This run uses the ASAP7 PDK with modified .lib files. The gates' delay, capacitance and power values were changed, so the results differ from those of the original ASAP7. The other PDK files (.lef, .gds, wire RC) are unchanged.

`config.mk`:
```
export PLATFORM = asap7
export DESIGN_NAME = timer_ctrl
export DESIGN_NICKNAME = d
export VERILOG_FILES = /design/src/rtl/timer_pkg.sv /design/src/rtl/tick_prescaler.sv /design/src/rtl/timer_ctrl.sv
export SDC_FILE = /design/constraint.sdc
export NUM_CORES = 1
export LEC_CHECK = 0
export ABC_CLOCK_PERIOD_IN_PS = 490
export BC_NLDM_LIB_FILES = /design/modified/asap7sc7p5t_AO_RVT_FF_nldm_211120.lib /design/modified/asap7sc7p5t_INVBUF_RVT_FF_nldm_220122.lib /design/modified/asap7sc7p5t_OA_RVT_FF_nldm_211120.lib /design/modified/asap7sc7p5t_SIMPLE_RVT_FF_nldm_211120.lib /design/modified/asap7sc7p5t_SEQ_RVT_FF_nldm_220123.lib
export BUFFER_PORTS_ARGS = -buffer_cell BUFx2_ASAP7_75t_R
export CAP_MARGIN = 20
export CORE_AREA = 1.2 1.2 8.9 9.1
export CORNER = BC
export CTS_BUF_LIST = BUFx16f_ASAP7_75t_R
export DETAILED_ROUTE_END_ITERATION = 7
export DIE_AREA = 0 0 10.1 10.3
export MAX_ROUTING_LAYER = M5
export PLACE_DENSITY = 0.68
export SETUP_SLACK_MARGIN = 2.0
export SLEW_MARGIN = 20
export SYNTH_ARGS = -nofsm -noshare
export SYNTH_HDL_FRONTEND = slang
export SYNTH_SLANG_ARGS = --single-unit
```
`constraint.sdc`:
```
# times in ps, capacitances in fF
create_clock -name clk -period 490 [get_ports clk]
set_clock_uncertainty 5 [all_clocks]
set_input_delay 49 -clock clk [delete_from_list [all_inputs] [get_ports clk]]
set_output_delay 49 -clock clk [all_outputs]
set_load 0.5 [all_outputs]
```
`src/rtl/timer_pkg.sv`:
```
// timer_pkg: shared state encoding and BCD helpers for the countdown timer front-end.
package timer_pkg;
  typedef enum logic [2:0] {IDLE, LOAD, RUN, PAUSED, EXPIRED} state_e;
  localparam logic [3:0] BCD_MAX = 4'd9;
  localparam int MAX_DIGITS = 8;
  localparam int VEC_W = 4 * MAX_DIGITS;
  function automatic logic [3:0] bcd_clamp(input logic [3:0] n);
    return (n > BCD_MAX) ? BCD_MAX : n;
  endfunction
  // Full-width compare: a non-BCD nibble still reads as nonzero.
  function automatic logic bcd_all_zero(input logic [VEC_W-1:0] v);
    return v == '0;
  endfunction
endpackage

```
`src/rtl/tick_prescaler.sv`:
```
// tick_prescaler: counts enabled cycles 0..TICK_DIV-1 and flags the terminal count.
module tick_prescaler #(
  parameter int TICK_DIV = 10
) (
  input  logic clk,
  input  logic rst_n,
  input  logic enable_i,
  input  logic clr_i,
  output logic tick_o
);
  localparam int W = $clog2(TICK_DIV);
  localparam logic [W-1:0] LAST = W'(TICK_DIV - 1);
  logic [W-1:0] count_q, count_d;
  assign tick_o = enable_i && count_q == LAST;
  always_comb count_d = clr_i ? '0 : !enable_i ? count_q : tick_o ? '0 : count_q + W'(1);
  always_ff @(posedge clk or negedge rst_n)
    if (!rst_n) count_q <= '0;
    else count_q <= count_d;
endmodule

```
`src/rtl/timer_ctrl.sv`:
```
// timer_ctrl: command arbitration, state machine and strobe generation for a BCD countdown chain.
module timer_ctrl
  import timer_pkg::*;
#(
  parameter int NUM_DIGITS = 4,
  parameter int TICK_DIV   = 10
) (
  input  logic                    clk,
  input  logic                    rst_n,
  input  logic                    load_i,
  input  logic [4*NUM_DIGITS-1:0] load_value_i,
  input  logic                    start_i,
  input  logic                    stop_i,
  input  logic                    clear_i,
  input  logic [4*NUM_DIGITS-1:0] digits_bcd_i,
  output logic                    reconfig_o,
  output logic [4*NUM_DIGITS-1:0] set_digits_o,
  output logic                    decrement_o,
  output logic                    reset_timer_o,
  output logic                    running_o,
  output logic                    expired_o,
  output logic                    expired_pulse_o
);
  localparam int DW = 4 * NUM_DIGITS;
  state_e state_q, state_d;
  logic [DW-1:0] set_clamped, set_digits_q, set_digits_d;
  logic reconfig_q, reconfig_d, decrement_q, decrement_d, reset_timer_q, reset_timer_d;
  logic running_q, running_d, expired_q, expired_d, expired_pulse_q, expired_pulse_d;
  logic zero, cmd_load, cmd_stop, cmd_start, load_ok, tick;
  for (genvar g = 0; g < NUM_DIGITS; g++) begin : g_clamp
    assign set_clamped[4*g +: 4] = bcd_clamp(load_value_i[4*g +: 4]);
  end
  assign zero      = bcd_all_zero(VEC_W'(digits_bcd_i));
  assign cmd_load  = load_i && !clear_i;
  assign cmd_stop  = stop_i && !clear_i && !load_i;
  assign cmd_start = start_i && !clear_i && !load_i && !stop_i;
  assign load_ok   = cmd_load && state_q inside {IDLE, PAUSED, EXPIRED};
  // Counting pauses on zero so the terminal count is never spent on a suppressed decrement.
  tick_prescaler #(.TICK_DIV(TICK_DIV)) u_prescaler (
    .clk      (clk),
    .rst_n    (rst_n),
    .enable_i (state_q == RUN && !zero && !clear_i),
    .clr_i    (clear_i || state_q == LOAD),
    .tick_o   (tick)
  );
  always_comb begin
    state_d = state_q;
    case (state_q)
      LOAD:         state_d = IDLE;
      IDLE, PAUSED: state_d = (cmd_start && !zero) ? RUN : state_q;
      RUN:          state_d = cmd_stop ? PAUSED : zero ? EXPIRED : RUN;
      default:      state_d = state_q;
    endcase
    if (load_ok) state_d = LOAD;
    if (clear_i) state_d = IDLE;
  end
  always_comb begin
    reconfig_d      = state_d == LOAD;
    set_digits_d    = clear_i ? '0 : load_ok ? set_clamped : set_digits_q;
    decrement_d     = tick;
    reset_timer_d   = clear_i;
    running_d       = state_d == RUN;
    expired_d       = state_d == EXPIRED;
    expired_pulse_d = state_d == EXPIRED && state_q != EXPIRED;
  end
  always_ff @(posedge clk or negedge rst_n)
    if (!rst_n) begin
      state_q         <= IDLE;
      set_digits_q    <= '0;
      reconfig_q      <= 1'b0;
      decrement_q     <= 1'b0;
      reset_timer_q   <= 1'b0;
      running_q       <= 1'b0;
      expired_q       <= 1'b0;
      expired_pulse_q <= 1'b0;
    end else begin
      state_q         <= state_d;
      set_digits_q    <= set_digits_d;
      reconfig_q      <= reconfig_d;
      decrement_q     <= decrement_d;
      reset_timer_q   <= reset_timer_d;
      running_q       <= running_d;
      expired_q       <= expired_d;
      expired_pulse_q <= expired_pulse_d;
    end
  assign reconfig_o      = reconfig_q;
  assign set_digits_o    = set_digits_q;
  assign decrement_o     = decrement_q;
  assign reset_timer_o   = reset_timer_q;
  assign running_o       = running_q;
  assign expired_o       = expired_q;
  assign expired_pulse_o = expired_pulse_q;
endmodule

```
`asap7_excerpts/config.mk`:
```
# From asap7/config.mk (excerpt)
# The design's config.mk overrides what is set with ?=.
export DONT_USE_CELLS          = *x1p*_ASAP7* *xp*_ASAP7*
export DONT_USE_CELLS          += SDF* ICG*
export IO_PLACER_H             ?= M4
export IO_PLACER_V             ?= M5
export PLACE_DENSITY ?= 0.60
export MIN_ROUTING_LAYER       ?= M2
export MIN_CLK_ROUTING_LAYER   ?= M4
export MAX_ROUTING_LAYER       ?= M7
```
`asap7_excerpts/tech.lef`:
```
# From asap7/lef/asap7_tech_1x_201209.lef (excerpt)
LAYER M2
  TYPE ROUTING ;
  DIRECTION HORIZONTAL ;
  WIDTH 0.018 ;
  PITCH 0.045 0.036 ;
END M2
LAYER M3
  TYPE ROUTING ;
  DIRECTION VERTICAL ;
  PITCH 0.036 ;
  WIDTH 0.018 ;
END M3
LAYER M4
  TYPE ROUTING ;
  DIRECTION HORIZONTAL ;
  PITCH 0.048 ;
  WIDTH 0.024 ;
END M4
LAYER M5
  TYPE ROUTING ;
  DIRECTION VERTICAL ;
  PITCH 0.048 ;
  WIDTH 0.024 ;
END M5
LAYER M6
  TYPE ROUTING ;
  DIRECTION HORIZONTAL ;
  PITCH 0.064 ;
  WIDTH 0.032 ;
END M6
LAYER M7
  TYPE ROUTING ;
  DIRECTION VERTICAL ;
  PITCH 0.064 ;
  WIDTH 0.032 ;
  TYPE ROUTING ;
  DIRECTION VERTICAL ;
END M7
# From asap7/lef/asap7sc7p5t_28_R_1x_220121a.lef (excerpt)
SITE asap7sc7p5t
  CLASS CORE ;
  SIZE 0.054 BY 0.270 ;
END asap7sc7p5t
```
`asap7_excerpts/setRC.tcl`:
```
# From asap7/setRC.tcl (excerpt)
# Resistance in kohm and capacitance in fF, per um of wire. Final timing uses extracted values instead.
set_layer_rc -layer M2 -resistance 4.62311E-02 -capacitance 1.84542E-01
set_layer_rc -layer M3 -resistance 3.63251E-02 -capacitance 1.53955E-01
set_layer_rc -layer M4 -resistance 2.03083E-02 -capacitance 1.89434E-01
set_layer_rc -layer M5 -resistance 1.93005E-02 -capacitance 1.71593E-01
set_layer_rc -layer M6 -resistance 1.18619E-02 -capacitance 1.76146E-01
set_layer_rc -layer M7 -resistance 1.25311E-02 -capacitance 1.47030E-01
set_wire_rc -signal -resistance 3.23151E-02 -capacitance 1.73323E-01
set_wire_rc -clock -resistance 5.13971E-02 -capacitance 1.44549E-01
```
`asap7_excerpts/modified/cells.lib`:
```
/* modified .lib (not the original values) */
/* Excerpt of the modified library that the flow read. It holds, for a selection of cell families,
   the type with the most total area after synthesis of the first run. It also covers part of the
   worst setup path after synthesis of the first run. Delay tables are given for some arcs of that
   path, cut to the rows and columns near its slews and loads. Where several tables fit an arc's
   edges, the slowest sets its delay; tables that set no delay on this path are left out. Further
   tables are examples, with their first few index points only. All files have the units and
   conditions of the first. Everything else is left out. */
/* /design/modified/asap7sc7p5t_AO_RVT_FF_nldm_211120.lib (modified) */
library (asap7sc7p5t_AO_RVT_FF_nldm_211120) {
  delay_model : table_lookup;
  capacitive_load_unit (1,ff);
  leakage_power_unit : "1pW";
  time_unit : "1ps";
  voltage_unit : "1V";
  input_threshold_pct_fall : 50;
  input_threshold_pct_rise : 50;
  nom_voltage : 0.77;
  output_threshold_pct_fall : 50;
  output_threshold_pct_rise : 50;
  slew_lower_threshold_pct_fall : 10;
  slew_lower_threshold_pct_rise : 10;
  slew_upper_threshold_pct_fall : 90;
  slew_upper_threshold_pct_rise : 90;
  lu_table_template (delay_template_7x7_x1) {
    variable_1 : input_net_transition;
    variable_2 : total_output_net_capacitance;
  }
  cell (AO21x1_ASAP7_75t_R) {
    area : 0.08748;
    leakage_power () {
      value : 126.303;
    }
    pin (Y) {
      direction : output;
      function : "(A1 * A2) + (B)";
      max_capacitance : 46.08;
    }
    pin (A1) {
      direction : input;
      capacitance : 0.558007;
    }
    pin (A2) {
      direction : input;
      capacitance : 0.570756;
    }
    pin (B) {
      direction : input;
      capacitance : 0.571017;
    }
  }
  cell (AO221x1_ASAP7_75t_R) {
    area : 0.1458;
    pin (Y) {
      direction : output;
      function : "(A1 * A2) + (B1 * B2) + (C)";
      max_capacitance : 46.08;
      timing () {
        related_pin : "B2";
        timing_sense : positive_unate;
        timing_type : combinational;
        when : "(A1 * !A2 * B1 * !C)";
        cell_rise (delay_template_7x7_x1) {
          index_1 ("10, 20, 40");
          index_2 ("0.72, 1.44");
          values ( \
            "19.6009, 22.4856", \
            "21.5495, 24.4172", \
            "24.4674, 27.4314" \
          );
        }
      }
    }
    pin (A1) {
      direction : input;
      capacitance : 0.471958;
    }
    pin (A2) {
      direction : input;
      capacitance : 0.441191;
    }
    pin (B1) {
      direction : input;
      capacitance : 0.513392;
    }
    pin (B2) {
      direction : input;
      capacitance : 0.483827;
    }
    pin (C) {
      direction : input;
      capacitance : 0.480971;
    }
  }
}
/* /design/modified/asap7sc7p5t_INVBUF_RVT_FF_nldm_220122.lib (modified) */
library (asap7sc7p5t_INVBUF_RVT_FF_nldm_211120) {
  lu_table_template (delay_template_7x7_x1) {
    variable_1 : input_net_transition;
    variable_2 : total_output_net_capacitance;
  }
  power_lut_template (power_template_7x7_x1) {
    variable_1 : input_transition_time;
    variable_2 : total_output_net_capacitance;
  }
  cell (BUFx2_ASAP7_75t_R) {
    area : 0.0729;
    leakage_power () {
      value : 182.655;
    }
    pin (Y) {
      direction : output;
      function : "A";
      max_capacitance : 92.16;
    }
    pin (A) {
      direction : input;
      capacitance : 0.657828;
    }
  }
  cell (BUFx6f_ASAP7_75t_R) {
    area : 0.1458;
    pin (Y) {
      direction : output;
      function : "A";
      max_capacitance : 184.32;
      timing () {
        related_pin : "A";
        timing_sense : positive_unate;
        timing_type : combinational;
        cell_fall (delay_template_7x7_x1) {
          index_1 ("5, 10");
          index_2 ("5.76, 11.52, 23.04");
          values ( \
            "10.7673, 12.9873, 16.9254", \
            "12.1371, 14.3735, 18.3037" \
          );
        }
      }
    }
    pin (A) {
      direction : input;
      capacitance : 1.5198;
    }
  }
  cell (INVx1_ASAP7_75t_R) {
    area : 0.04374;
    leakage_power () {
      value : 42.4011;
    }
    pin (Y) {
      direction : output;
      function : "!A";
      max_capacitance : 46.08;
      timing () {
        related_pin : "A";
        timing_sense : negative_unate;
        timing_type : combinational;
        cell_rise (delay_template_7x7_x1) {
          index_1 ("5, 10, 20");
          index_2 ("0.72, 1.44, 2.88");
          values ( \
            "4.89066, 6.75026, 10.3917", \
            "6.28242, 8.33379, 11.9588", \
            "8.25202, 10.9769, 15.2706" \
          );
        }
      }
      internal_power () {
        related_pin : "A";
        rise_power (power_template_7x7_x1) {
          index_1 ("5, 10");
          index_2 ("0.72, 1.44");
          values ( \
            "0.120208, 0.123803", \
            "0.115739, 0.117903" \
          );
        }
      }
    }
    pin (A) {
      direction : input;
      capacitance : 0.731576;
    }
  }
}
/* /design/modified/asap7sc7p5t_OA_RVT_FF_nldm_211120.lib (modified) */
library (asap7sc7p5t_OA_RVT_FF_nldm_211120) {
  lu_table_template (delay_template_7x7_x1) {
    variable_1 : input_net_transition;
    variable_2 : total_output_net_capacitance;
  }
  power_lut_template (power_template_7x7_x1) {
    variable_1 : input_transition_time;
    variable_2 : total_output_net_capacitance;
  }
  cell (OA21x2_ASAP7_75t_R) {
    area : 0.10206;
    leakage_power () {
      value : 198.9;
    }
    pin (Y) {
      direction : output;
      function : "(A1 * B) + (A2 * B)";
      max_capacitance : 92.16;
      timing () {
        related_pin : "A1";
        timing_sense : positive_unate;
        timing_type : combinational;
        cell_rise (delay_template_7x7_x1) {
          index_1 ("5, 10, 20");
          index_2 ("1.44, 2.88");
          values ( \
            "13.2553, 15.4", \
            "14.4939, 16.6391", \
            "16.8685, 18.9916" \
          );
        }
      }
      internal_power () {
        related_pin : "B";
        when : "(!A1 * A2)";
        rise_power (power_template_7x7_x1) {
          index_1 ("5, 10");
          index_2 ("1.44, 2.88, 5.76");
          values ( \
            "0.245421, 0.256779, 0.269435", \
            "0.238752, 0.249356, 0.262685" \
          );
        }
      }
    }
    pin (A1) {
      direction : input;
      capacitance : 0.618357;
    }
    pin (A2) {
      direction : input;
      capacitance : 0.64849;
    }
    pin (B) {
      direction : input;
      capacitance : 0.636321;
    }
  }
}
/* /design/modified/asap7sc7p5t_SIMPLE_RVT_FF_nldm_211120.lib (modified) */
library (asap7sc7p5t_SIMPLE_RVT_FF_nldm_250407) {
  lu_table_template (delay_template_7x7) {
    variable_1 : input_net_transition;
    variable_2 : total_output_net_capacitance;
  }
  cell (AND2x2_ASAP7_75t_R) {
    area : 0.08748;
    cell_leakage_power : 121.548;
    leakage_power () {
      value : 121.548;
    }
    pin (Y) {
      direction : output;
      function : "(A * B)";
      max_capacitance : 92.16;
    }
    pin (A) {
      direction : input;
      capacitance : 0.695598;
    }
    pin (B) {
      direction : input;
      capacitance : 0.709724;
    }
  }
  cell (AND3x4_ASAP7_75t_R) {
    area : 0.20412;
    pin (Y) {
      direction : output;
      function : "(A * B * C)";
      max_capacitance : 184.32;
      timing () {
        related_pin : "B";
        timing_sense : positive_unate;
        timing_type : combinational;
        cell_rise (delay_template_7x7) {
          index_1 ("10, 20");
          index_2 ("2.88, 5.76");
          values ( \
            "27.8336, 31.6693", \
            "30.5603, 34.3846" \
          );
        }
      }
    }
    pin (A) {
      direction : input;
      capacitance : 1.33487;
    }
    pin (B) {
      direction : input;
      capacitance : 1.28007;
    }
    pin (C) {
      direction : input;
      capacitance : 1.32371;
    }
  }
  cell (AND4x1_ASAP7_75t_R) {
    area : 0.10206;
    pin (Y) {
      direction : output;
      function : "(A * B * C * D)";
      max_capacitance : 46.08;
      timing () {
        related_pin : "D";
        timing_sense : positive_unate;
        timing_type : combinational;
        cell_rise (delay_template_7x7) {
          index_1 ("10, 20");
          index_2 ("0.72, 1.44, 2.88");
          values ( \
            "28.7789, 32.5286, 38.8154", \
            "30.131, 33.8802, 40.1622" \
          );
        }
      }
    }
    pin (A) {
      direction : input;
      capacitance : 0.808836;
    }
    pin (B) {
      direction : input;
      capacitance : 0.755047;
    }
    pin (C) {
      direction : input;
      capacitance : 0.752897;
    }
    pin (D) {
      direction : input;
      capacitance : 0.774969;
    }
  }
  cell (AND4x2_ASAP7_75t_R) {
    area : 0.11664;
    pin (Y) {
      direction : output;
      function : "(A * B * C * D)";
      max_capacitance : 92.16;
      timing () {
        related_pin : "C";
        timing_sense : positive_unate;
        timing_type : combinational;
        cell_rise (delay_template_7x7) {
          index_1 ("10, 20");
          index_2 ("1.44, 2.88, 5.76");
          values ( \
            "34.7923, 39.0455, 45.9672", \
            "36.676, 40.9256, 47.8426" \
          );
        }
      }
    }
    pin (A) {
      direction : input;
      capacitance : 0.807923;
    }
    pin (B) {
      direction : input;
      capacitance : 0.75478;
    }
    pin (C) {
      direction : input;
      capacitance : 0.751981;
    }
    pin (D) {
      direction : input;
      capacitance : 0.773791;
    }
  }
  cell (NAND2x1_ASAP7_75t_R) {
    area : 0.08748;
    cell_leakage_power : 86.1669;
    leakage_power () {
      value : 86.1669;
    }
    pin (Y) {
      direction : output;
      function : "(!A) + (!B)";
      max_capacitance : 46.08;
      timing () {
        related_pin : "A";
        timing_sense : negative_unate;
        timing_type : combinational;
        cell_rise (delay_template_7x7) {
          index_1 ("5, 10");
          index_2 ("0.72, 1.44");
          values ( \
            "6.51415, 8.19605", \
            "7.89094, 9.58289" \
          );
        }
      }
    }
    pin (A) {
      direction : input;
      capacitance : 1.25162;
    }
    pin (B) {
      direction : input;
      capacitance : 1.25344;
    }
  }
  cell (NOR2x1_ASAP7_75t_R) {
    area : 0.08748;
    cell_leakage_power : 58.2586;
    leakage_power () {
      value : 58.2586;
    }
    pin (Y) {
      direction : output;
      function : "(!A * !B)";
      max_capacitance : 46.08;
    }
    pin (A) {
      direction : input;
      capacitance : 1.26375;
    }
    pin (B) {
      direction : input;
      capacitance : 1.28086;
    }
  }
  cell (NOR2x2_ASAP7_75t_R) {
    area : 0.1458;
    pin (Y) {
      direction : output;
      function : "(!A * !B)";
      max_capacitance : 92.16;
      timing () {
        related_pin : "A";
        timing_sense : negative_unate;
        timing_type : combinational;
        cell_rise (delay_template_7x7) {
          index_1 ("5, 10");
          index_2 ("1.44, 2.88");
          values ( \
            "9.0152, 11.5604", \
            "10.6016, 13.2354" \
          );
        }
      }
    }
    pin (A) {
      direction : input;
      capacitance : 2.44564;
    }
    pin (B) {
      direction : input;
      capacitance : 2.58283;
    }
  }
  cell (OR3x1_ASAP7_75t_R) {
    area : 0.08748;
    cell_leakage_power : 109.21;
    leakage_power () {
      value : 109.21;
    }
    pin (Y) {
      direction : output;
      function : "(A) + (B) + (C)";
      max_capacitance : 46.08;
      timing () {
        related_pin : "A";
        timing_sense : positive_unate;
        timing_type : combinational;
        cell_rise (delay_template_7x7) {
          index_1 ("5, 10, 20");
          index_2 ("0.72, 1.44, 2.88");
          values ( \
            "7.68886, 9.2909, 12.2937", \
            "8.77199, 10.3761, 13.3846", \
            "10.2515, 11.8786, 14.9284" \
          );
        }
      }
    }
    pin (A) {
      direction : input;
      capacitance : 0.764823;
    }
    pin (B) {
      direction : input;
      capacitance : 0.717429;
    }
    pin (C) {
      direction : input;
      capacitance : 0.756134;
    }
  }
  cell (TIEHIx1_ASAP7_75t_R) {
    area : 0.04374;
    cell_leakage_power : 1.91996;
    leakage_power () {
      value : 1.91996;
    }
    pin (H) {
      direction : output;
      function : "1";
    }
  }
  cell (XNOR2x2_ASAP7_75t_R) {
    area : 0.16038;
    cell_leakage_power : 216.111;
    leakage_power () {
      value : 216.111;
    }
    pin (Y) {
      direction : output;
      function : "(A * B) + (!A * !B)";
      max_capacitance : 92.16;
      timing () {
        related_pin : "A";
        timing_sense : non_unate;
        timing_type : combinational;
        cell_rise (delay_template_7x7) {
          index_1 ("5, 10, 20");
          index_2 ("1.44, 2.88, 5.76");
          values ( \
            "26.5412, 29.4435, 34.6541", \
            "28.0201, 30.9293, 36.1347", \
            "30.6085, 33.514, 38.7328" \
          );
        }
      }
    }
    pin (A) {
      direction : input;
      capacitance : 0.995661;
    }
    pin (B) {
      direction : input;
      capacitance : 0.933193;
    }
  }
}
/* /design/modified/asap7sc7p5t_SEQ_RVT_FF_nldm_220123.lib (modified) */
library (asap7sc7p5t_SEQ_RVT_FF_nldm_220123) {
  lu_table_template (delay_template_7x7) {
    variable_1 : input_net_transition;
    variable_2 : total_output_net_capacitance;
  }
  power_lut_template (passive_power_template_7x1) {
    variable_1 : input_transition_time;
  }
  cell (DFFASRHQNx1_ASAP7_75t_R) {
    area : 0.37908;
    leakage_power () {
      value : 377.529;
    }
    pin (QN) {
      direction : output;
      function : "IQN";
      max_capacitance : 46.08;
      timing () {
        related_pin : "CLK";
        timing_sense : non_unate;
        timing_type : rising_edge;
        cell_rise (delay_template_7x7) {
          index_1 ("5, 10");
          index_2 ("0.72, 1.44, 2.88");
          values ( \
            "27.3385, 29.9521, 34.266", \
            "28.4597, 31.0807, 35.3967" \
          );
        }
      }
    }
    pin (CLK) {
      direction : input;
      capacitance : 0.543404;
      internal_power () {
        when : "(!D * !RESETN * !SETN * !QN)";
        rise_power (passive_power_template_7x1) {
          index_1 ("5, 10, 20");
          values ( \
            "0.22746, 0.224169, 0.220981" \
          );
        }
      }
    }
    pin (D) {
      direction : input;
      capacitance : 0.673303;
    }
    pin (RESETN) {
      direction : input;
      capacitance : 0.867142;
    }
    pin (SETN) {
      direction : input;
      capacitance : 1.25762;
    }
    ff (IQN,IQNN) {
      clear : "!SETN";
      clocked_on : "CLK";
      next_state : "!D";
      preset : "!RESETN";
    }
  }
}
```
Results with the modified .lib:
# Word level (Yosys, flattened, before mapping)
# Index checks and enable logic that the tools add are counted.
[word_totals] register_bits=29 inputBits=38 output_inout_bits=22 wordCells=61
[op_classes] addsub=1 order_cmp=4 eq_ne=9 mux=15 reduce_logical=23
[ops] operator="16-bit two-way mux" count=2
[ops] operator="4-bit two-way mux" count=7
[ops] operator="4-bit greater-than comparator, second input constant" count=4
[ops] operator="16-bit zero test" count=1
[ops] operator="3-bit two-way mux" count=5
[ops] operator="1-bit logical AND" count=12
[ops] operator="3-bit by 2-bit equality test with 1-bit output, second input constant" count=3
[ops] operator="3-bit case mux with 3 select lines" count=1
[ops] operator="3-bit by 1-bit equality test with 1-bit output, second input constant" count=2
[ops] operator="3-bit equality test, second input constant" count=2
[ops] operator="4-bit by 1-bit adder with 4-bit output, second input constant" count=1
[ops] operator="4-bit equality test, second input constant" count=1
[ops] operator="1-bit zero test" count=4
[ops] operator="2-bit nonzero test" count=2
[ops] operator="3-bit zero test" count=1
[ops] operator="3-bit inequality test, second input constant" count=1
[ops] operator="3-bit nonzero test" count=1
[ops] operator="2-bit OR reduction" count=1
[ops] operator="1-bit logical OR" count=1

# Logic depth before layout (Yosys ltp)
# Gate-level depths: netlist of the first run.
[logic_depth] depth_word=11 ltp_mapped=6

# By module
# Synthesis of the first run repeated with hierarchy kept, for this count alone.
[unflattened] hier_cells=168 hier_area_um2=23.051
[by_module_without_submodules] module="timer_ctrl" instances=1 cells_each=144 area_each_um2=19.639
[by_module_without_submodules] module="tick_prescaler" instances=1 cells_each=24 area_each_um2=3.412

# Worst setup path after synthesis of the first run
# No wires, ideal clock.
[synth_timing] path_type="input to register" start="in clear_i" end="reg expired_pulse_q (netlist: expired_pulse_o)" setup_ps=11.2 arrival_time_ps=187.9 setup_slack_ps=285.8 cell_stages=6 path_cell_list="BUFx6f > NOR2x2 > AND4x1 > AO221x1 > AND3x4 > AND4x2"
[synth_via] elab_chain_cells=11 word_cells_on_any_way=16 classes_between="1 x eq/ne; 5 x mux; 10 x reduce/logical"
[synth_lines] element="from (decl)" line_no="timer_ctrl.sv:14" source="input logic clear_i,"
[synth_lines] element="1-bit zero test" line_no="timer_ctrl.sv:34, timer_ctrl.sv:35, timer_ctrl.sv:36"
[synth_lines] element="1-bit logical AND (3 in a row)" line_no="timer_ctrl.sv:36" source="assign cmd_start = start_i && !clear_i && !load_i && !stop_i;"
[synth_lines] element="1-bit logical AND" line_no="timer_ctrl.sv:50" source="IDLE, PAUSED: state_d = (cmd_start && !zero) ? RUN : state_q;"
[synth_lines] element="3-bit two-way mux" line_no="timer_ctrl.sv:50"
[synth_lines] element="3-bit case mux with 3 select lines" line_no="timer_ctrl.sv:48" source="case (state_q)"
[synth_lines] element="3-bit two-way mux" line_no="timer_ctrl.sv:54" source="if (load_ok) state_d = LOAD;"
[synth_lines] element="3-bit two-way mux (*)" line_no="timer_ctrl.sv:55" source="if (clear_i) state_d = IDLE;"
[synth_lines] element="3-bit equality test (*)" line_no="timer_ctrl.sv:64" source="expired_pulse_d = state_d == EXPIRED && state_q != EXPIRED;"
[synth_lines] element="1-bit logical AND (*)" line_no="timer_ctrl.sv:64"
[synth_lines] element="net expired_pulse_d" line_no="timer_ctrl.sv:28" source="logic running_q, running_d, expired_q, expired_d, expired_pulse_q, expired_pulse_d;"
[synth_lines] element="to (signal assigned)" line_no="timer_ctrl.sv:84" source="expired_pulse_q <= expired_pulse_d;"
[synth_lines] element="to (decl)" line_no="timer_ctrl.sv:28"
# Mark *: on every way through the listed nets, which the timed path passes. The rest lies on a longest branch.
# A chain may end at the register's enable or synchronous reset.

# Worst setup path after layout of the first run
[layout_timing] start="reg state_q[2]" end="reg expired_pulse_q (netlist: expired_pulse_o)"
[layout_via] elab_chain_cells=7 word_cells_on_any_way=15 classes_between="6 x eq/ne; 4 x mux; 5 x reduce/logical"
[layout_lines] element="from (decl)" line_no="timer_ctrl.sv:25" source="state_e state_q, state_d;"
[layout_lines] element="from (signal assigned)" line_no="timer_ctrl.sv:77" source="state_q <= state_d;"
[layout_lines] element="3-bit by 2-bit equality test with 1-bit output (tied with other cells)" line_no="timer_ctrl.sv:37, timer_ctrl.sv:48"
[layout_lines] element="2-bit OR reduction or 3-bit nonzero test (tied branches)" line_no="timer_ctrl.sv:48, timer_ctrl.sv:37"
[layout_lines] element="3-bit case mux with 3 select lines or 1-bit logical AND (tied branches)" line_no="timer_ctrl.sv:48, timer_ctrl.sv:37"
[layout_lines] element="3-bit two-way mux" line_no="timer_ctrl.sv:54"
[layout_lines] element="3-bit two-way mux" line_no="timer_ctrl.sv:55"
[layout_lines] element="3-bit equality test" line_no="timer_ctrl.sv:64"
[layout_lines] element="1-bit logical AND (*)" line_no="timer_ctrl.sv:64"
[layout_lines] element="net expired_pulse_d" line_no="timer_ctrl.sv:28"
# Marked as above.

# The excerpt's cells in the synthesized netlist of the first run
[synth_cells_by_type] cell_type="DFFASRHQNx1" count=29 area_um2=10.993
[synth_cells_by_type] cell_type="INVx1" count=37 area_um2=1.618
[synth_cells_by_type] cell_type="OA21x2" count=15 area_um2=1.531
[synth_cells_by_type] cell_type="AND2x2" count=15 area_um2=1.312
[synth_cells_by_type] cell_type="OR3x1" count=9 area_um2=0.787
[synth_cells_by_type] cell_type="NAND2x1" count=8 area_um2=0.700
[synth_cells_by_type] cell_type="AO21x1" count=4 area_um2=0.350
[synth_cells_by_type] cell_type="XNOR2x2" count=2 area_um2=0.321
[synth_cells_by_type] cell_type="AND4x1" count=3 area_um2=0.306
[synth_cells_by_type] cell_type="BUFx2" count=4 area_um2=0.292
[synth_cells_by_type] cell_type="NOR2x1" count=3 area_um2=0.262
[synth_cells_by_type] cell_type="AND4x2" count=2 area_um2=0.233
[synth_cells_by_type] cell_type="AND3x4" count=1 area_um2=0.204
[synth_cells_by_type] cell_type="AO221x1" count=1 area_um2=0.146
[synth_cells_by_type] cell_type="BUFx6f" count=1 area_um2=0.146
[synth_cells_by_type] cell_type="NOR2x2" count=1 area_um2=0.146
[synth_cells_by_type] cell_type="TIEHIx1" count=1 area_um2=0.044
[synth_cells_by_type] cell_type="other types (9)" count=30 area_um2=3.368
[synth_cells_by_type] cell_type="all cells" count=166 area_um2=22.759

# Cell delays on the worst setup path before layout of the first run
# No wires, ideal clock.
[synth_path_start] path_type="input to register" input_arrival_ps=49.0
[synth_path_arcs] cell_type="BUFx6f" arc="A -> Y" edge_in_out="fall -> fall" input_transition_ps=0.0 fanout=6 load_cap_fF=7.32 cell_delay_ps=10.0
[synth_path_arcs] cell_type="NOR2x2" arc="A -> Y" edge_in_out="fall -> rise" input_transition_ps=7.8 fanout=3 load_cap_fF=2.19 cell_delay_ps=11.2
[synth_path_arcs] cell_type="AND4x1" arc="D -> Y" edge_in_out="rise -> rise" input_transition_ps=13.4 fanout=2 load_cap_fF=1.05 cell_delay_ps=31.0
[synth_path_arcs] cell_type="AO221x1" arc="B2 -> Y" edge_in_out="rise -> rise" input_transition_ps=16.5 fanout=1 load_cap_fF=1.28 cell_delay_ps=23.1
[synth_path_arcs] cell_type="AND3x4" arc="B -> Y" edge_in_out="rise -> rise" input_transition_ps=14.8 fanout=4 load_cap_fF=3.60 cell_delay_ps=30.1
[synth_path_arcs] cell_type="AND4x2" arc="C -> Y" edge_in_out="rise -> rise" input_transition_ps=15.3 fanout=1 load_cap_fF=0.67 cell_delay_ps=33.5
[synth_path_end] arrival_time_ps=187.9 required_time_ps=473.8 setup_slack_ps=285.8

Results with the modified .lib:
==> results of run 1 <==
==> area by class of cell <==
cell class | instances | area share
flip-flops and latches | 29 | 0.3522
tie cells | 29 | 0.04064
clock inverters | 2 | 0.004204
clock buffers | 5 | 0.05138
inverters | 37 | 0.05184
well taps | 56 | 0.05231
multi-input cells | 94 | 0.3097
repair buffers | 59 | 0.1378
==> kinds of logic (layout without fill, tap and decap cells) <==
logic type	count (synthesis)	count (layout)	synth area share
other	1	29	0.001922
AND/OR/NAND/NOR	59	59	0.2479
flip-flops	29	29	0.4830
AO/OA/AOI/OAI	33	33	0.1627
buffers and inverters	42	103	0.09033
XOR/XNOR	2	2	0.01409
==> power by group through the flow <==
stage                     Sequential, mW  Combinational, mW  Clock [mW]
final                             0.0435             0.0378       0.149
after global routing              0.0437             0.0400       0.152
after CTS                         0.0436             0.0380       0.150
after detailed placement          0.0440             0.0379           0
after global placement            0.0439             0.0379           0
after floorplan                   0.0438             0.0226           0
==> stage by stage <==
stage	instance area (um2)	util	total power [mW]	std cells	hold slack [ps]
after floorplan	23.98	-	0.06637	194	31.49
after global placement	29.48	0.5122	0.08181	304	38.36
after detailed placement	29.48	0.5122	0.08190	304	38.70
after CTS	31.22	0.5423	0.2314	311	26.48
after global routing	31.22	0.5423	0.2359	311	25.87
final	31.22	0.5423	0.2299	311	26.24
==> path summary, 6_finish.rpt <==
path,start,endpoint,cells after the start
setup / recovery,state_q[2],expired_pulse_o,5
hold / removal,clear_i,reset_timer_o,1
setup reg to reg,state_q[2],expired_pulse_o,5
hold reg to reg,set_digits_o[12],set_digits_o[12],2
max in group asynchronous,rst_n,expired_o,1
min in group asynchronous,rst_n,set_digits_o[9],1
==> per-layer routing <==
layer	global-route usage	vias to the layer above	routed length [um]	share of wire
M4	0.02255	36	46	0.099
M2	0.1200	940	176	0.38
M7	-	-	0	0
M1	-	694	-	-
M6	-	0	0	0
M3	0.1008	111	205	0.44
M5	0.03460	0	36	0.077
==> layout by cell type (no fill, tap or decap), types with 2 or more instances in the layout <==
cell type,n
AND4x2,2
OR3x1,9
INVx1,37
AND2x2,15
DFFASRHQNx1,29
OA211x2,8
OR4x1,5
BUFx2,59
OA21x2,15
AO21x1,4
AND3x1,9
NAND2x1,8
AOI21x1,2
NOR2x1,3
AND4x1,3
OR5x1,2
BUFx16f,5
TIEHIx1,29
XNOR2x2,2
==> state kept, by name, indices dropped and copies added (netlist names) <==
name                 flops
decrement_o              1
expired_o                1
expired_pulse_o          1
reconfig_o               1
reset_timer_o            1
running_o                1
set_digits_o            16
state_q                  3
u_prescaler.count_q      4
==> metrics, run 1 <==
Initial Util=0.3954; maximum buffer depth of the clock tree=2; Final period util=0.4927; n_diodes=0; Synth Area per Inst=0.1371 um2; status=completed; Worst setup SP type=register; die width=10.10 um; via count=1781; Slew Viols, Final=0; Gate power share=0.164; final RePlAce weighted congestion=0.5663; count of different cell masters after synthesis=26; full die area=104.0 um2; Antenna Nets Post-Route=0; asr flop ratio synth=1.000; Syn Std Cell Area=22.76 um2; Worst setup EP type=register; cell taking the most area after synthesis=DFFASRHQNx1; final wirelength=465 um; pin count of the biggest net entering global routing=30; min Tclk post-route=241.4 ps; Max Fclk=4.142 GHz; Int Pwr=163.7 uW; grt ovf=0; number of buffers created by CTS=5; Port Buf Inserts=59; CTS Hold Bufs=0; # Max-Cap Violations=0; FF+latch area=10.99 um2; Hold Path Class=in -> reg; CTS tree=built; Final TNS setup=0 ps; Switch Pwr=roughly 66 uW; Crit Path Class=reg -> reg; share of cells above drive strength 1=0.4353; Post-CTS Setup Bufs=0; H-tree lvl count=2; Post-synth top cells=INVx1 (37), DFFASRHQNx1 (29), AND2x2 (15), OA21x2 (15); cts repair resizes=0; Worst Path Required=500 ps; Synth area leaders=DFFASRHQNx1 (48%), INVx1 (7.1%), OA21x2 (6.7%); R2R setup slack=249 ps; share of the yosys chip area belonging to registers=0.4830; Layout Area Growth over Synthesis=37.16%; cells along the critical path=INVx1, OR3x1, AO21x1, AND3x4, AND4x2; post-detail-place hpwl=367.9 um; clk slew on worst S/H paths=7 ps; CP arrival=about 250 ps; Synth top area share=0.4830; Total GRT Usage=0.07311; Power Dens Cells=7366 nW/um2; Placeable Area=57.56 um2; Final WS setup=248.6 ps; P_leak=26.80 nW; number of global-route vias before repair=1787; crit-path max FO=22; Via density=5.727; clock sinks=29; unrepaired setup endpoints after global routing=no; switching share of power=0.2877; Worst Path Buf+Inv=1; Pre-Repair DR Iteration Count=2; most frequent cell after synthesis=INVx1; pre-CTS WS=244.7 ps; num rows=28; Yosys reg bits=29; clock root buffer master=BUFx16f; Clk Latency, worst-skew pair=~26 ps; sequential power share=0.189; first-pass GRT wire length=755 um; Fill cells=309; delay-heaviest family, CP=simple AND/OR/NAND/NOR gates; Final setup viols=0; CP max stage delay=72 ps; Max-Slew Margin vs Limit=0.5426; Clock Power Share=0.646; DRC viols=0; Synth Instances=166; Top FF cell, synth=DFFASRHQNx1; num ports=60; Synth Warn #=1; worst slew pin tran=around 150 ps; Critical Path Slowest Stage Cell=AO21x1; IR drop worst, VDD=2.429 mV; Die H=around 10 um; Final Hold Fails=0; Multi-input gate area=9.667 um2; iteration-0 DRC count of the detailed router=20; Final Net Count=just under 300; DR WL/cell=1.495 um
No activity file was read; power rests on OpenSTA's default activity.
==> inputs of run 2 (changes only) <==
--- a/config.mk
+++ b/config.mk
@@ -5,7 +5,7 @@
 export SDC_FILE = /design/constraint.sdc
 export NUM_CORES = 1
 export LEC_CHECK = 0
-export ABC_CLOCK_PERIOD_IN_PS = 490
+export ABC_CLOCK_PERIOD_IN_PS = 225
 export BC_NLDM_LIB_FILES = /design/modified/asap7sc7p5t_AO_RVT_FF_nldm_211120.lib /design/modified/asap7sc7p5t_INVBUF_RVT_FF_nldm_220122.lib /design/modified/asap7sc7p5t_OA_RVT_FF_nldm_211120.lib /design/modified/asap7sc7p5t_SIMPLE_RVT_FF_nldm_211120.lib /design/modified/asap7sc7p5t_SEQ_RVT_FF_nldm_220123.lib
 export BUFFER_PORTS_ARGS = -buffer_cell BUFx2_ASAP7_75t_R
 export CAP_MARGIN = 20
==> constraint.sdc (replaced) <==
# times in ps, capacitances in fF
create_clock -name clk -period 225 [get_ports clk]
set_clock_uncertainty 5 [all_clocks]
set_input_delay 22.5 -clock clk [delete_from_list [all_inputs] [get_ports clk]]
set_output_delay 22.5 -clock clk [all_outputs]
set_load 0.5 [all_outputs]
Results with the modified .lib:
==> run 2 against run 1 <==
Against the previous run:
- non-clock buffer count rose by 4
- total power rose by 120%
- combinational power rose by 120%
- register-to-register slack got worse by 210 ps
- clock power rose by 110%
- sequential power rose by 120%
- routed wire length did not move
- utilization rose by 0.53 points
- highest routed layer unchanged
- critical endpoint unchanged
- worst hold slack got worse by 18 ps
- flip-flop and latch count did not move
==> metrics, run 2 (synthesis gave the netlist of run 1 again) <==
status=completed; R2R Path End=expired_pulse_o; first-pass GRT wire length=750 um (-0.66%); via count=1755 (-1.5%); Fill cells=327 (+5.8%); max reg flops=16 (unchanged); share of cells above drive strength 1=0.4402 (+0.004860); H-tree lvl count=2 (unchanged); pin count of the biggest net entering global routing=30 (unchanged); Max-Slew Margin vs Limit=0.7429 (+0.2002); CTS Hold Bufs=1 (+1); Layout Area Growth over Synthesis=38.50%; Worst Path Buf+Inv=0 (-1); clock sinks=29 (unchanged); CTS tree=built; min Tclk post-route=181.8 ps (-59.67 ps); Slew Viols, Final=0 (unchanged); cts repair resizes=0 (unchanged); placed cell count=307 (+0.99%); Switch Pwr=140.6 uW (+110%); Max Fclk=5.501 GHz (+33%); Placeable Area=57.56 um2 (unchanged); P_leak=27.27 nW (+1.8%); WP depth=4 (-1); crit-path max FO=6 (-73%); # Max-Cap Violations=0 (unchanged); Gate power share=0.170 (+0.006); post-detail-place hpwl=369.9 um (+0.54%); Clk Latency, worst-skew pair=25 ps (about the same); grt ovf=0 (unchanged); Int Pwr=357.2 uW (+120%); Final TNS setup=0 ps (unchanged); Via density=5.571 (-2.7%); Port Buf Inserts=59 (unchanged); Pwr Total=497.9 uW (+120%); Final Net Count=297 (+1.4%); fin cells=315 (+1.3%); CP max stage delay=40 ps (-32 ps); Die H=10.30 um (unchanged); IR drop worst, VDD=5.823 mV (+140%); R2R setup slack=43 ps (-205 ps); Antenna Nets Post-Route=0 (unchanged); CP arrival=192 ps (-59 ps); WHS=8.611 ps (-17.63 ps); n_diodes=0 (unchanged); iteration-0 DRC count of the detailed router=12 (-40%); num rows=28 (unchanged); Worst Path Required=235 ps (-265 ps); unrepaired setup endpoints after global routing=no; Initial Util=0.3954 (unchanged); switching share of power=0.2824 (-0.005261); number of buffers created by CTS=5 (unchanged); DRC viols=0 (unchanged); Post-CTS Setup Bufs=0 (unchanged); num ports=60 (unchanged); delay-heaviest family, CP=simple AND/OR/NAND/NOR gates; Crit Path Class=reg -> reg; clk slew on worst S/H paths=6 ps (about the same); clock root buffer master=BUFx16f; Final setup viols=0 (unchanged); final RePlAce weighted congestion=0.5559 (-1.8%); Final period util=0.8079 (+0.3151); Hold Path Class=in -> async; most frequent cells in the layout=BUFx2 (60), INVx1 (38), DFFASRHQNx1 (29), TIEHIx1 (29); most common cell after layout, fill and taps aside=BUFx2; RR Startpoint=state_q[2]; Power Dens Cells=15790 nW/um2 (+110%); Worst setup EP type=register; full die area=104.0 um2 (unchanged); worst reg2reg path depth=4 (-1); DR WL/cell=1.476 um (-1.3%); final wirelength=465 um (unchanged); Critical Path Slowest Stage Cell=DFFASRHQNx1; pre-CTS WS=31.75 ps (-212.9 ps); maximum buffer depth of the clock tree=2 (unchanged); Final Hold Fails=0 (unchanged); worst slew pin tran=82.29 ps (-64.08 ps); sequential power share=0.191 (+0.002); Total GRT Usage=0.07294 (-0.0001706); Clock Power Share=0.640 (-0.006); CP endpoint=expired_pulse_o; die width=10.10 um (unchanged); Pre-Repair DR Iteration Count=2 (unchanged); cells along the critical path=AND4x1, AO221x1, AND3x4, AND4x2; CP startpoint=state_q[2]; Final WS setup=43.23 ps (-205.3 ps); number of global-route vias before repair=1734 (-3.0%); Worst setup SP type=register
-- run 2: changes by cell type in the layout (fill, tap and decap cells not counted) --
cell / change
BUFx2: +1
BUFx3: +3
INVx1: +1
INVx3: -1
-- run 2: per-stage QoR --
step                      utilization  cell area, um2
after floorplan                     -           23.98
after global placement         0.5167           29.74
after detailed placement       0.5167           29.74
after CTS                      0.5476           31.52
after global routing           0.5476           31.52
final                          0.5476           31.52
-- run 2: worst min-delay path by stage --
stage                 start          endpoint  cells past startpoint
floorplan             rst_n       decrement_o                      0
global placement    clear_i     reset_timer_o                      1
detailed placement  clear_i     reset_timer_o                      1
CTS                 clear_i     reset_timer_o                      2
global route        clear_i     reset_timer_o                      2
finish                rst_n  set_digits_o[10]                      1
-- run 2: routing by layer --
metal / vias to the layer above / global-route usage / routed length, um / part of all wire
M1: 702 / - / - / -
M2: 921 / 0.1244 / 181 / 0.39
M3: 98 / 0.09437 / 203 / 0.44
M4: 34 / 0.02413 / 42 / 0.090
M5: 0 / 0.03618 / 37 / 0.080
M6: 0 / - / 0 / 0
M7: - / - / 0 / 0
-- run 2: power by group through the flow --
| stage | clock network (mW) | registers [mW] | logic, mW |
|---|---|---|---|
| 2_1_floorplan | 0 | 0.0953 | 0.0492 |
| 5_1_grt | 0.327 | 0.0952 | 0.0893 |
| 6_report | 0.318 | 0.0949 | 0.0845 |
| 4_1_cts | 0.321 | 0.0949 | 0.0849 |
| 3_3_place_gp | 0 | 0.0958 | 0.0839 |
| 3_5_place_dp | 0 | 0.0958 | 0.0842 |
-- run 2: area by class of cell --
cell class	instances	area (um2)	share of cell area
Clock buffer	5	1.604	0.05088
Multi-Input combinational cell	94	9.667	0.3067
Tap cell	56	1.633	0.05180
Sequential cell	29	10.99	0.3488
Inverter	37	1.618	0.05134
Clock inverter	2	0.1021	0.003238
Tie cell	29	1.268	0.04024
Timing Repair Buffer	63	4.636	0.1471
==> inputs of run 3 (changes only) <==
--- a/config.mk
+++ b/config.mk
@@ -5,7 +5,7 @@
 export SDC_FILE = /design/constraint.sdc
 export NUM_CORES = 1
 export LEC_CHECK = 0
-export ABC_CLOCK_PERIOD_IN_PS = 225
+export ABC_CLOCK_PERIOD_IN_PS = 160
 export BC_NLDM_LIB_FILES = /design/modified/asap7sc7p5t_AO_RVT_FF_nldm_211120.lib /design/modified/asap7sc7p5t_INVBUF_RVT_FF_nldm_220122.lib /design/modified/asap7sc7p5t_OA_RVT_FF_nldm_211120.lib /design/modified/asap7sc7p5t_SIMPLE_RVT_FF_nldm_211120.lib /design/modified/asap7sc7p5t_SEQ_RVT_FF_nldm_220123.lib
 export BUFFER_PORTS_ARGS = -buffer_cell BUFx2_ASAP7_75t_R
 export CAP_MARGIN = 20
@@ -15,7 +15,7 @@
 export DETAILED_ROUTE_END_ITERATION = 7
 export DIE_AREA = 0 0 10.1 10.3
 export MAX_ROUTING_LAYER = M5
-export PLACE_DENSITY = 0.68
+export PLACE_DENSITY = 0.7
 export SETUP_SLACK_MARGIN = 2.0
 export SLEW_MARGIN = 20
 export SYNTH_ARGS = -nofsm -noshare
==> constraint.sdc (replaced) <==
# times in ps, capacitances in fF
create_clock -name clk -period 160 [get_ports clk]
set_clock_uncertainty 5 [all_clocks]
set_input_delay 16 -clock clk [delete_from_list [all_inputs] [get_ports clk]]
set_output_delay 16 -clock clk [all_outputs]
set_load 0.5 [all_outputs]
Results with the modified .lib:
==> run 3 against run 2 <==
Against the previous run:
- the flow now finishes with violations (negative hold slack, negative setup slack)
- routed wire length grew 8.2%
- worst setup slack got worse by 58 ps
- count of clock-buffer cells in the layout unchanged
- first-iteration DRC count rose to 2.8 times the previous value
- die area unchanged
- total power increased by 47%
- sequential power grew 39%
- critical path depth unchanged
- critical endpoint unchanged
==> metrics, run 3 (synthesis gave the netlist of run 1 again) <==
most frequent cells in the layout=BUFx2 (59), INVx1 (38), DFFASRHQNx1 (29), TIEHIx1 (29), BUFx3 (18); unrepaired setup endpoints after global routing=yes; first-pass GRT wire length=814 um (+8.5%); Max-Slew Margin vs Limit=0.7205 (-0.02238); max reg flops=16 (unchanged); Power Dens Cells=21600 nW/um2 (+37%); Worst setup EP type=register; Port Buf Inserts=59 (unchanged); DRC viols=0 (unchanged); final wirelength=503 um (+8.2%); final RePlAce weighted congestion=0.5716 (+2.8%); worst slew pin tran=89.45 ps (+7.161 ps); delay-heaviest family, CP=simple AND/OR/NAND/NOR gates; Critical Path Slowest Stage Cell=DFFASRHQNx1; min Tclk post-route=174.6 ps (-7.212 ps); IR drop worst, VDD=7.170 mV (+23%); share of cells above drive strength 1=0.4910 (+0.05088); CTS tree=built; number of global-route vias before repair=1842 (+6.2%); via count=1895 (+8.0%); clock sinks=29 (unchanged); iteration-0 DRC count of the detailed router=33 (+21); Worst setup SP type=register; DP Area=31.08 um2 (+4.5%); Final WS setup=-14.56 ps (-57.79 ps); num ports=60 (unchanged); n_diodes=0 (unchanged); Final Hold Fails=1 (+1); cells along the critical path=AND4x1, AO221x1, AND3x4, AND4x2; CTS Hold Bufs=0 (-1); clock root buffer master=BUFx16f; die width=10.10 um (unchanged); grt ovf=0 (unchanged); Die H=10.30 um (unchanged); Hold Path Class=in -> async; crit-path max FO=5 (-1); maximum buffer depth of the clock tree=2 (unchanged); Slew Viols, Final=0 (unchanged); P_leak=32.78 nW (+20%); failing checks=negative hold slack, negative setup slack; Max Fclk=5.729 GHz (+4.1%); Layout Area Growth over Synthesis=48.56%; Clk Latency, worst-skew pair=26 ps (about the same); number of buffers created by CTS=5 (unchanged); Initial Util=0.3954 (unchanged); Via density=5.657 (+1.5%); Pre-Repair DR Iteration Count=2 (unchanged); DR WL/cell=1.501 um (+1.7%); Worst Path Required=170 ps (-65 ps); clk slew on worst S/H paths=7 ps (about the same); M3 WL=233 um (+15%); WL M4=51 um (+21%); # Max-Cap Violations=0 (unchanged); Final period util=1.091 (+0.2831); wire length on M2=178 um (-1.7%); Placeable Area=57.56 um2 (unchanged); Fill cells=329 (+0.61%); Antenna Nets Post-Route=0 (unchanged); full die area=104.0 um2 (unchanged); fin area=33.81 um2 (+7.3%); WHS=-0.2345 ps (-8.846 ps); CP max stage delay=37 ps (-3 ps); H-tree lvl count=2 (unchanged); num rows=28 (unchanged); Final Net Count=316 (+6.4%); pin count of the biggest net entering global routing=30 (unchanged); FF+latch area=10.99 um2 (unchanged); most common cell after layout, fill and taps aside=BUFx2; status=complete, but fails checks; Multi-input gate area=9.914 um2 (+2.6%); Total GRT Usage=0.07978 (+0.006837); Crit Path Class=reg -> reg; Final TNS setup=-101.8 ps (-101.8 ps); Worst Path Buf+Inv=0 (unchanged); Final setup viols=14 (+14); CP arrival=185 ps (-7 ps); post-detail-place hpwl=403 um (+8.9%)
## run 3: cell count changes in the layout (fill, tap and decap cells not counted), sizes merged
cell  previous run  this run
INV             39        40
BUF             68        87
## run 3: worst register-to-register path, delay by kind of cell (launching register included)
family / cells / stage delay, ps
flops: 1 / 37
simple gates: 3 / 98
compound gates: 1 / 24
## run 3: repair_timing
item | in CTS | in global routing
pin swaps | 5 | 16
gates resized for setup | 7 | 3
endpoints found under the setup margin | 23 | 21
setup buffers | 5 | 1
## run 3: final cells by class
| type | instances | area share |
|---|---|---|
| Sequential cell | 29 | 0.3251 |
| Multi-Input combinational cell | 94 | 0.2932 |
| Timing Repair Buffer | 82 | 0.1953 |
| Tap cell | 56 | 0.04830 |
| Inverter | 37 | 0.04787 |
| Clock buffer | 5 | 0.04743 |
| Tie cell | 29 | 0.03752 |
| Clock inverter | 3 | 0.005175 |
## run 3: path summary, 6_finish.rpt
path                                  from               end  slack [ps]  cells past startpoint
hold / removal                       rst_n  set_digits_o[10]        -0.2                      1
setup / recovery                state_q[2]   expired_pulse_o         -15                      4
max in group asynchronous            rst_n       decrement_o         129                      1
hold reg to reg            set_digits_o[4]   set_digits_o[4]          39                      2
setup reg to reg                state_q[2]   expired_pulse_o         -15                      4
min in group clk                   clear_i     reset_timer_o           3                      2
## run 3: metal layers
layer,global-route usage,up-vias,part of all wire
M3,0.1144,123,0.46
M2,0.1249,991,0.35
M7,-,-,0
M4,0.02453,40,0.10
M6,-,0,0
M1,-,741,-
M5,0.03854,0,0.080
## run 3: power breakdown
part	internal (mW)	switching, mW
logic	0.0717	0.0668
clock network	0.320	0.140
registers	0.126	0.00554
total	0.518	0.212
## run 3: per-stage QoR
step / power [mW] / cells / utilization / setup WS (ps)
6_report: 0.7303 / 335 / 0.5874 / -14.56
4_1_cts: 0.7325 / 334 / 0.5838 / -13.51
3_5_place_dp: 0.2632 / 321 / 0.5400 / -18.23
2_1_floorplan: 0.2033 / 194 / - / -13.44
3_3_place_gp: 0.2623 / 321 / 0.5400 / -16.12
5_1_grt: 0.7482 / 335 / 0.5874 / -18.61
